$ cat src/rtl/address_gen.sv
// -----------------------------------------------------------------------------
// address_gen
//
// Two-dimensional scan address generator that sits between the
// address-generation controller and a memory read port. While the controller
// holds preset_flag high the scan configuration is captured. Once preset_flag
// falls, the block emits one address per cycle: columns first, then rows.
// The last beat carries a one-cycle finish pulse. After that the block idles
// in WAIT until the controller pulses preset_flag again.
//
// Ports
//   clk          in   rising-edge clock
//   rst          in   synchronous active-high reset
//   en1          in   shared enable; low aborts any scan and forces WAIT
//   preset_flag  in   high = load configuration, low = run
//   base_addr    in   [ADDR_W] first address of the scan
//   col_stride   in   [ADDR_W] address increment between columns
//   line_stride  in   [ADDR_W] increment between row start addresses
//   num_cols_m1  in   [CNT_W]  columns per row minus one
//   num_rows_m1  in   [CNT_W]  rows minus one
//   addr         out  [ADDR_W] current scan address (meaningful with addr_valid)
//   addr_valid   out  addr holds a scan address this cycle
//   finish       out  one-cycle pulse on the final beat of a completed scan
// -----------------------------------------------------------------------------
module address_gen #(
  parameter int ADDR_W = 16,
  parameter int CNT_W  = 8
) (
  input  logic              clk,
  input  logic              rst,
  input  logic              en1,
  input  logic              preset_flag,
  input  logic [ADDR_W-1:0] base_addr,
  input  logic [ADDR_W-1:0] col_stride,
  input  logic [ADDR_W-1:0] line_stride,
  input  logic [CNT_W-1:0]  num_cols_m1,
  input  logic [CNT_W-1:0]  num_rows_m1,
  output logic [ADDR_W-1:0] addr,
  output logic              addr_valid,
  output logic              finish
);

  typedef enum logic [1:0] {
    WAIT   = 2'd0,
    PRESET = 2'd1,
    RUN    = 2'd2
  } state_t;

  state_t state_reg;

  // Captured configuration. The row start register doubles as the latched
  // base address: it is loaded with base_addr during PRESET and then advanced
  // by line_stride at each row boundary.
  logic [ADDR_W-1:0] col_stride_reg;
  logic [ADDR_W-1:0] line_stride_reg;
  logic [CNT_W-1:0]  cols_m1_reg;
  logic [CNT_W-1:0]  rows_m1_reg;
  logic [ADDR_W-1:0] row_start_reg;

  // Position of the beat currently presented on addr.
  logic [CNT_W-1:0]  col_cnt_reg;
  logic [CNT_W-1:0]  row_cnt_reg;

  // ---------------------------------------------------------------------------
  // Next-beat arithmetic for the RUN state (all modulo 2^ADDR_W)
  // ---------------------------------------------------------------------------
  logic              last_col;
  logic              last_row;
  logic              last_beat;
  logic [CNT_W-1:0]  col_cnt_next;
  logic [CNT_W-1:0]  row_cnt_next;
  logic [ADDR_W-1:0] row_start_next;
  logic [ADDR_W-1:0] addr_next;
  logic              next_is_last;
  logic              entry_is_last;

  always_comb begin
    last_col       = (col_cnt_reg == cols_m1_reg);
    last_row       = (row_cnt_reg == rows_m1_reg);
    last_beat      = last_col && last_row;

    row_start_next = row_start_reg;
    addr_next      = addr + col_stride_reg;
    col_cnt_next   = col_cnt_reg + CNT_W'(1);
    row_cnt_next   = row_cnt_reg;

    if (last_col) begin
      // Row boundary: jump relative to the row start, not the last column,
      // so col_stride never leaks into the row pitch.
      row_start_next = row_start_reg + line_stride_reg;
      addr_next      = row_start_reg + line_stride_reg;
      col_cnt_next   = '0;
      row_cnt_next   = row_cnt_reg + CNT_W'(1);
    end

    // finish is registered, so it must be decided one beat ahead.
    next_is_last  = (col_cnt_next == cols_m1_reg) && (row_cnt_next == rows_m1_reg);

    // The first beat is produced straight from the PRESET inputs; a 1x1 scan
    // therefore raises finish together with its only beat.
    entry_is_last = (num_cols_m1 == '0) && (num_rows_m1 == '0);
  end

  // ---------------------------------------------------------------------------
  // Control FSM with registered outputs
  // ---------------------------------------------------------------------------
  always_ff @(posedge clk) begin
    if (rst) begin
      state_reg       <= WAIT;
      col_stride_reg  <= '0;
      line_stride_reg <= '0;
      cols_m1_reg     <= '0;
      rows_m1_reg     <= '0;
      row_start_reg   <= '0;
      col_cnt_reg     <= '0;
      row_cnt_reg     <= '0;
      addr            <= '0;
      addr_valid      <= 1'b0;
      finish          <= 1'b0;
    end else begin
      case (state_reg)
        WAIT: begin
          // Also the landing state after a completed scan. The controller's
          // preset_flag lags finish, so a low flag here must never restart.
          addr_valid <= 1'b0;
          finish     <= 1'b0;
          if (preset_flag && en1) begin
            state_reg <= PRESET;
          end
        end

        PRESET: begin
          // Configuration is captured on every PRESET cycle, including the
          // one where preset_flag is seen low, so the last value wins.
          col_stride_reg  <= col_stride;
          line_stride_reg <= line_stride;
          cols_m1_reg     <= num_cols_m1;
          rows_m1_reg     <= num_rows_m1;
          row_start_reg   <= base_addr;
          col_cnt_reg     <= '0;
          row_cnt_reg     <= '0;
          addr_valid      <= 1'b0;
          finish          <= 1'b0;

          if (!en1) begin
            state_reg <= WAIT;
          end else if (!preset_flag) begin
            // First beat goes out on this same edge.
            state_reg  <= RUN;
            addr       <= base_addr;
            addr_valid <= 1'b1;
            finish     <= entry_is_last;
          end
        end

        RUN: begin
          if (!en1) begin
            // Abort: drop the beat immediately, no finish for this scan.
            state_reg  <= WAIT;
            addr_valid <= 1'b0;
            finish     <= 1'b0;
          end else if (preset_flag) begin
            // Restart: reload configuration before running again.
            state_reg  <= PRESET;
            addr_valid <= 1'b0;
            finish     <= 1'b0;
          end else if (last_beat) begin
            // The final beat (with finish) was presented this cycle.
            state_reg  <= WAIT;
            addr_valid <= 1'b0;
            finish     <= 1'b0;
          end else begin
            addr          <= addr_next;
            row_start_reg <= row_start_next;
            col_cnt_reg   <= col_cnt_next;
            row_cnt_reg   <= row_cnt_next;
            addr_valid    <= 1'b1;
            finish        <= next_is_last;
          end
        end

        default: begin
          state_reg  <= WAIT;
          addr_valid <= 1'b0;
          finish     <= 1'b0;
        end
      endcase
    end
  end

endmodule

$ cat config.mk
export PLATFORM = ihp-sg13g2
export DESIGN_NAME = address_gen
export DESIGN_NICKNAME = d
export VERILOG_FILES = /design/src/rtl/address_gen.sv
export SDC_FILE = /design/constraint.sdc
export NUM_CORES = 1
export LEC_CHECK = 0
export BUFFER_PORTS_ARGS = -buffer_cell sg13g2_buf_2
export CAP_MARGIN = 20
export CORE_AREA = 18 18 181 216
export CTS_CLUSTER_DIAMETER = 200
export DETAILED_ROUTE_END_ITERATION = 10
export DIE_AREA = 0 0 199 234
export SETUP_SLACK_MARGIN = 0.4
export SYNTH_ARGS = -nofsm -noshare
export SYNTH_HDL_FRONTEND = slang
export SYNTH_SLANG_ARGS = --single-unit
export TNS_END_PERCENT = 50
$ cat constraint.sdc
create_clock -name clk -period 2.6 [get_ports clk]
set_input_delay 0.13 -clock clk [delete_from_list [all_inputs] [get_ports clk]]
set_output_delay 0.13 -clock clk [all_outputs]
set_load 0.005 [all_outputs]
==> flow_summary.yaml, run 1 <==
clocking:
  clock_latency_ns: 0.30
  clockRootBuffer: "buf_8"
  clk_pin_slew_ns: 0.03
  numCtsBuffers: 17
  h-tree-depth: 4
  clk_path_buf_depth: 2
  cts.sinks: 100
  cts_tree: "built"
min_path:
  min_to: "col_stride_reg[15]"
  hold_class: "in2reg"
  holdPathStages: 3
  min_from: "col_stride[15]"
yosys:
  synth_cell_type_count: 38
  netlist.area_leader.share: 0.391
  syn-mean-instance-area_um2: 13.8
  yosys.area.top_type: "dfrbpq_1"
  synth.area.top_cells: "dfrbpq_1 39%, nand2_1 9.4%, a21oi_1 7.5%, xnor2_1 6.7%, nor2_1 5.7%"
  ys_seq_area_frac: 0.391
  ys_ff_latch: 100
  syn_area_um2: 12500
  yosys-top-cells-count: "162 x nand2_1, 104 x a21oi_1, 100 x dfrbpq_1, 98 x nor2_1"
  yosysWarnings: 1
  synth_ff_type: "dfrbpq_1"
  yosysMostFrequentCell: "nand2_1"
  synthCells: 907
setup_path:
  r2r_end: "addr[14]"
  worstPathArrival_ns: 2.28
  critPathRequiredTime_ns: 2.79
  r2r_setup_slack_ns: 0.50
  timing.rr.start: "line_stride_reg[0]"
  end_kind: "register"
  crit_fanout: 6
  ff2ff_path_depth: 13
  critPathKind: "reg2reg"
  critPathLaunchType: "register"
finish:
  num_antenna_cells: 0
  nNetsFinal: 1211
  fin_area_um2: 15300
  finish.utilization: 0.480
  multi_input_area_um2: 6820
  fillers: 1982
  seqCellArea_um2: 4900
  drive_gt1_frac: 0.103
  area_growth_pct: 22.5
route:
  wl_metal2_mm: 15.6
  wl_mm: 27.1
  drt-pass1-iter-count: 5
  drtAntennaViolNets: 0
  routed_via_density: 5.76
  wl_metal4_um: 989
  first_iter_violations: 304
  wl_metal3_mm: 10.5
  wl_per_cell_um: 23.5
  vias: 6647
  drc: 0
sta:
  worstMarginPinSlew_ns: 0.497
  fin_crit_ns: 2.10
  setup_viol: 0
  finClkSkew_ns: 0.00347
  clock.fmax_ghz: 0.477
  finalHoldViolCount: 0
  slew_viol_final: 0
  drv_fanout: 1
  tns_ns: 0
  max_slew_margin: 0.802
  rsz0062_at_grt: "yes"
  finalCritPeriodShare: 0.807
power_and_ir_drop:
  powerDensity_nw_per_um2: 254
  max-vdd-ir-drop_v: 0.0104
  totalPowerFinal_mw: 3.90
  power.leakage_nw: 1100
floorplan:
  die_area_um2: 46600
  die_h_um: 234
  die_w_um: 199
  start_util: 0.392
  nWellTaps: 0
  row_count: 52
  core_um2: 32000
  io_pins: 86
job:
  maxCapViolations: 0
global_routing:
  grt_pass1_vias: 6530
  grt_overflow: 0
  grt_first_pass_wirelength_mm: 42.1
  antenna_found_initial: 0
  grt_max_degree: 17
  track_usage: 0.0785
placed_design:
  dp_hpwl_mm: 21.4
  portBuffers: 85
  place_congestion: 0.513
  place_area_um2: 13700
status:
  violations: "fanout limit"
  status: "finished with violations"
-- final cells by class --
class | instances | share of cell area
Sequential cell | 100 | 0.319
Clock inverter | 12 | 0.00426
Clock buffer | 17 | 0.0488
Tie cell | 100 | 0.0473
Timing Repair Buffer | 195 | 0.130
Multi-Input combinational cell | 711 | 0.444
Inverter | 18 | 0.00650
-- per-stage QoR --
stage	hold WS (ns)	setup slack, ns	cells
final	0.0262	0.502	1153
after global routing	0.0117	0.339	1153
after CTS	0.00889	0.438	1147
after detailed placement	0.302	0.439	1073
after global placement	0.300	0.481	1073
after floorplan	0.215	0.704	1006
-- layer usage --
metal | vias to the layer above | global-route usage | part of all wire
Metal3 | 180 | 0.110 | 0.39
Metal5 | - | 0 | 0.000037
Metal4 | 2 | 0.00151 | 0.036
Metal2 | 2939 | 0.214 | 0.57
Metal1 | 3526 | - | -
-- power by group --
part / switching, mW / internal, mW / total [mW]
combinational: 0.169 / 0.146 / 0.314
clock: 0.487 / 0.936 / 1.42
sequential: 0.0334 / 2.13 / 2.17
-- cells by family (layout without fill, tap and decap cells) --
family / Yosys count / in the layout / synth area share
and+or+nand+nor: 411 / 411 / 0.272
AOI/OAI and AO/OA: 213 / 213 / 0.167
DFF: 100 / 100 / 0.391
buffers and inverters: 95 / 242 / 0.0669
xor gates and xnor gates: 82 / 82 / 0.0950
muxes: 5 / 5 / 0.00738
other: 1 / 100 / 0.000579
-- cells in the final DEF (no fill, tap or decap), drive strengths merged, types with 5 or more instances in the layout --
master / netlist / routed
or2: 13 / 13
nand3: 26 / 26
dfrbpq: 100 / 100
nor3: 30 / 30
nor4: 11 / 11
buf: 77 / 166
mux2: 5 / 5
inv: 18 / 30
nand2b: 10 / 10
nand3b: 8 / 8
a21o: 20 / 20
nor2b: 8 / 8
nor2: 100 / 100
and2: 14 / 14
nand2: 163 / 163
a22oi: 22 / 22
xnor2: 58 / 58
a221oi: 8 / 8
a21oi: 105 / 105
o21ai: 58 / 58
nand4: 14 / 14
tiehi: 1 / 100
xor2: 24 / 24
dlygate4sd3: 0 / 46
-- worst max-delay path, cell delays in order, from the launching register on --
cell and delay, ns:
dfrbpq_1 0.22, a22oi_1 0.13, o21ai_1 0.14, buf_2 0.11, buf_1 0.07, nand4_1 0.04, nand4_1 0.25, or4_2 0.31
nand4_1 0.08, a221oi_1 0.10, nand3b_1 0.18, xnor2_1 0.15, and3_1 0.15, o21ai_1 0.06
-- worst max-delay path by stage --
stage	start	to	slack [ns]
floorplan	line_stride_reg[0]	addr[15]	0.70
global placement	line_stride_reg[0]	addr[14]	0.48
detailed placement	line_stride_reg[0]	addr[14]	0.44
CTS	line_stride_reg[0]	addr[14]	0.44
global route	col_cnt_reg[6]	finish	0.34
finish	line_stride_reg[0]	addr[14]	0.50
-- what timing repair did --
item / CTS / global route
endpoints found under the hold margin: 46 / 1
endpoints found under the setup margin: 0 / 12
setup buffers: 0 / 5
hold buffers: 45 / 1
gates resized for setup: 0 / 4
No activity file was read; power rests on OpenSTA's default activity.
==> run 2, diff against run 1 <==
clock period = 1.9 ns   (was 2.6 ns; I/O delays follow)
==> run 2 against run 1 <==
  * The flow finishes with violations (fanout limit, setup timing)
  * Design area up 11%
  * Via count up 6.8%
  * Total power up 40%
  * Utilization up 5.1 points
  * Cell count up 11%
  * Critical endpoint is now addr[13]
==> flow_summary.yaml, run 2 (same netlist as run 1, synthesis figures left out) <==
sta:
  worstMarginPinSlew_ns: 0.261
  finClkSkew_ns: 0.0128
  finalCritPeriodShare: 1.04
  setup_viol: 7
  max_slew_margin: 0.896
  slew_viol_final: 0
  fin_crit_ns: 1.97
  drv_fanout: 1
  clock.fmax_ghz: 0.508
  fin_ws_ns: -0.0666
  rsz0062_at_grt: "yes"
  finalHoldViolCount: 0
route:
  wl_mm: 29.2
  wl_metal3_mm: 11.2
  drc: 0
  wl_per_cell_um: 22.9
  wl_metal2_mm: 16.8
  first_iter_violations: 386
  vias: 7099
  drtAntennaViolNets: 0
  routed_via_density: 5.56
  wl_metal4_mm: 1.25
  drt-pass1-iter-count: 4
finish:
  final_cell_mix: "154 x nand2_1, 133 x buf_1, 112 x buf_2"
  fin_cells: 1277
  drive_gt1_frac: 0.183
  mostFrequentLayoutCell: "nand2_1"
  fin_area_um2: 17000
  fillers: 1868
  area_growth_pct: 35.5
  nNetsFinal: 1335
  num_antenna_cells: 0
global_routing:
  grt_max_degree: 17
  grt_overflow: 0
  antenna_found_initial: 0
  track_usage: 0.0823
  grt_first_pass_wirelength_mm: 44.3
  grt_pass1_vias: 6821
min_path:
  holdPathStages: 3
  hold_class: "in2reg"
job:
  maxCapViolations: 0
placed_design:
  place_congestion: 0.510
  place_area_um2: 14100
  portBuffers: 85
  dp_cells: 1124
  dp_hpwl_mm: 21.9
setup_path:
  crit_slowest_cell: "dfrbpq_2"
  crit_top_cell: "buf_2"
  critPathRequiredTime_ns: 2.08
  end_kind: "register"
  ff2ff_path_depth: 15
  max_stage_delay_ns: 0.19
  path_cells: "a22oi_1, o21ai_1, buf_2, a21oi_2, buf_2, o21ai_1, buf_2, nor4_2, nor4_2, nor3_2, buf_2, a21oi_2, o21ai_1, nand3_1, a21oi_1"
  critPathLaunchType: "register"
  crit_fanout: 5
  critPathKind: "reg2reg"
  worstPathArrival_ns: 2.15
status:
  status: "finished with violations"
  violations: "fanout limit, setup timing"
floorplan:
  core_um2: 32000
  nWellTaps: 0
  die_w_um: 199
  start_util: 0.392
  die_area_um2: 46600
  die_h_um: 234
  row_count: 52
  io_pins: 86
clocking:
  numCtsBuffers: 17
  clk_path_buf_depth: 2
  cts_tree: "built"
  clk_pin_slew_ns: 0.03
  h-tree-depth: 4
  cts.sinks: 100
  clock_latency_ns: 0.31
  clockRootBuffer: "buf_8"
power_and_ir_drop:
  max-vdd-ir-drop_v: 0.00487
  power.leakage_nw: 1030
  powerDensity_nw_per_um2: 321
==> run 2: changes by cell type in the layout (fill, tap and decap cells not counted), moves of 13 or more <==
cell / before / now
buf_1: 62 / 133
buf_8: 1 / 21
a21oi_1: 104 / 89
a21oi_2: 1 / 16
nor2_1: 97 / 81
buf_2: 87 / 112
dfrbpq_1: 100 / 87
dfrbpq_2: 0 / 13
nor2_2: 3 / 19
==> run 2: critical path: cells and delay by family, from the launching register on <==
family,cells,cell delay (ns)
DFF,1,0.19
and+or+nand+nor,4,0.57
buffers and inverters,4,0.44
AOI/OAI and AO/OA,7,0.64
==> run 2: layout make-up <==
| class | count | area [µm²] | share of cell area |
|---|---|---|---|
| inverter | 18 | 102 | 0.00598 |
| timing repair buffer | 319 | 3330 | 0.196 |
| tie | 100 | 726 | 0.0427 |
| clock buffer | 17 | 749 | 0.0441 |
| clock inverter | 12 | 65.3 | 0.00384 |
| sequential | 100 | 4920 | 0.290 |
| multi-input combinational | 711 | 7090 | 0.417 |
==> run 2: power breakdown <==
group          total (mW)  internal (mW)  switching, mW
clock                1.96           1.28          0.678
combinational       0.526          0.261          0.264
sequential           2.96           2.92         0.0412
total                5.45           4.46          0.984
==> run 2: worst paths after layout <==
path | start | endpoint | slack [ns]
worst max-delay path | line_stride_reg[1] | addr[13] | -0.07
worst min-delay path | base_addr[8] | row_start_reg[8] | 0.02
worst max register to register | line_stride_reg[1] | addr[13] | -0.07
worst min register to register | rows_m1_reg[0] | rows_m1_reg[0] | 0.31
==> run 2: repair_timing <==
item / CTS / global route
setup endpoints to repair: 51 / 57
hold buffers: 52 / 0
gates resized for setup: 47 / 80
setup buffers: 55 / 17
pin swaps: 41 / 72
endpoints found under the hold margin: 53 / 0
==> run 2: layer usage <==
metal / part of all wire / GRT usage / vias up
Metal1: - / - / 3773
Metal2: 0.57 / 0.221 / 3134
Metal3: 0.38 / 0.116 / 192
Metal4: 0.043 / 0.00330 / 0
Metal5: 0 / 0 / -
==> run 2: metrics by stage <==
step                      total power [mW]  TNS, ns   util  setup WS [ns]  hold slack (ns)
after floorplan                       3.24        0      -         0.0522            0.180
after global placement                3.38        0  0.442        0.00262            0.265
after detailed placement              3.38   -0.309  0.442        -0.0624            0.270
after CTS                             5.45        0  0.516         0.0326          0.00457
after global routing                  5.62    -1.54  0.531         -0.165           0.0114
final                                 5.45   -0.212  0.531        -0.0666           0.0176
==> run 3, diff against run 2 <==
RECOVER_POWER = 100   (was not set)
==> run 3 against run 2 <==
  * The run still ends with fanout limit, setup timing unresolved
  * Maximum frequency is 0.23% higher
  * Via count is 0.23% higher
  * Register-to-register slack hardly changed
  * Combinational power is 4.0% lower
  * Global-route usage stayed put
  * First-iteration DRC count is 7.0% lower
  * Cell count stayed put
  * Sequential share of layout area is 0.28 points higher
  * Critical path depth stayed put
  * Die area stayed put
  * Clock-buffer cell count stayed put
  * Largest cell class unchanged
==> flow_summary.yaml, run 3 (same netlist as run 1, synthesis figures left out) <==
status:
  status: "finished with violations"
  violations: "fanout limit, setup timing"
sta:
  fin_crit_ns: 1.96
  fin_ws_ns: -0.0622
  finalHoldViolCount: 0
  clock.fmax_ghz: 0.510
  worstMarginPinSlew_ns: 0.483
  drv_fanout: 1
  max_slew_margin: 0.807
  rsz0062_at_grt: "yes"
  setup_viol: 6
  finClkSkew_ns: 0.0127
  finalCritPeriodShare: 1.03
  slew_viol_final: 0
route:
  drt-pass1-iter-count: 4
  vias: 7115
  first_iter_violations: 359
  drc: 0
  drtAntennaViolNets: 0
  wl_per_cell_um: 22.9
  wl_mm: 29.2
  routed_via_density: 5.57
setup_path:
  critPathTopFamily: "simple AND/OR/NAND/NOR gates"
  path_buf_inv: 4
  crit_top_cell: "buf_2"
  crit_slowest_cell: "dfrbpq_2"
  critPathLaunchType: "register"
  critPathRequiredTime_ns: 2.09
  crit_fanout: 5
  path_cells: "a22oi_1, o21ai_1, buf_2, a21oi_2, buf_2, o21ai_1, buf_2, nor4_2, nor4_2, nor3_2, buf_2, xnor2_1, mux2_1, nand2_2, a21oi_2"
  critPathKind: "reg2reg"
  worstPathArrival_ns: 2.15
  max_stage_delay_ns: 0.19
  end_kind: "register"
placed_design:
  place_congestion: 0.510
  dp_hpwl_mm: 21.9
  place_area_um2: 14100
  portBuffers: 85
floorplan:
  die_area_um2: 46600
  die_w_um: 199
  core_um2: 32000
  row_count: 52
  start_util: 0.392
  nWellTaps: 0
  die_h_um: 234
  io_pins: 86
clocking:
  clock_latency_ns: 0.31
  clk_path_buf_depth: 2
  h-tree-depth: 4
  clk_pin_slew_ns: 0.03
  cts.sinks: 100
  clockRootBuffer: "buf_8"
  cts_tree: "built"
  numCtsBuffers: 17
global_routing:
  antenna_found_initial: 0
  grt_pass1_vias: 6821
  grt.metal4_usage: 0.00330
  track_usage: 0.0823
  busiest_layer: "Metal2"
  grt_overflow: 0
  grt_first_pass_wirelength_mm: 44.3
  grt_max_degree: 17
  grt_use_metal2: 0.221
  use_metal3: 0.116
finish:
  final_cell_mix: "156 x nand2_1, 156 x buf_1, 100 x tiehi"
  area_growth_pct: 34.2
  num_antenna_cells: 0
  nNetsFinal: 1335
  fin_area_um2: 16800
  drive_gt1_frac: 0.161
power_and_ir_drop:
  totalPowerFinal_mw: 5.43
  max-vdd-ir-drop_v: 0.0228
  power.leakage_nw: 1040
  powerDensity_nw_per_um2: 323
job:
  maxCapViolations: 0
min_path:
  hold_class: "in2reg"
-- run 3: cell type report --
cell class                      count  area (µm²)
Clock buffer                       17         749
Clock inverter                     12        65.3
Fill cell                        1893       15200
Inverter                           18         102
Multi-Input combinational cell    711        7080
Sequential cell                   100        4920
Tie cell                          100         726
Timing Repair Buffer              319        3170
-- run 3: final timing paths --
kind                                    endpoint  slack, ns  cells after the start          startpoint
worst max-delay path                    addr[12]      -0.06                     15  line_stride_reg[1]
worst min-delay path            row_start_reg[8]       0.02                      3        base_addr[8]
worst max register to register          addr[12]      -0.06                     15  line_stride_reg[1]
worst min register to register    rows_m1_reg[0]       0.31                      2      rows_m1_reg[0]
-- run 3: per-layer routing --
layer,routed length [µm],share of wire
Metal3,11200,0.38
Metal2,16800,0.57
Metal4,1240,0.042
Metal5,0,0
-- run 3: through the flow --
stage / TNS [ns] / hold WS [ns] / cells / setup WS (ns) / util
2_1_floorplan: 0 / 0.180 / 1006 / 0.0522 / -
3_3_place_gp: 0 / 0.265 / 1124 / 0.00262 / 0.442
3_5_place_dp: -0.309 / 0.270 / 1124 / -0.0624 / 0.442
4_1_cts: 0 / 0.00457 / 1260 / 0.0326 / 0.516
5_1_grt: -3.09 / 0.0114 / 1277 / -0.165 / 0.526
6_report: -0.207 / 0.0181 / 1277 / -0.0622 / 0.526
-- run 3: timing repair --
action | in CTS | in global routing
setup endpoints to repair | 51 | 57
pin swaps | 41 | 72
hold endpoints to repair | 53 | 0
setup buffers | 55 | 17
resized for setup | 47 | 80
hold buffers | 52 | 0
-- run 3: tightest hold or removal path: stages --
cell     delay, ns
buf_2         0.07
a21oi_2       0.07
a21oi_2       0.05
-- run 3: where the power goes --
group	total, mW	internal [mW]	switching (mW)
combinational	0.505	0.243	0.262
sequential	2.96	2.92	0.0411
clock	1.96	1.28	0.678
total	5.43	4.44	0.981
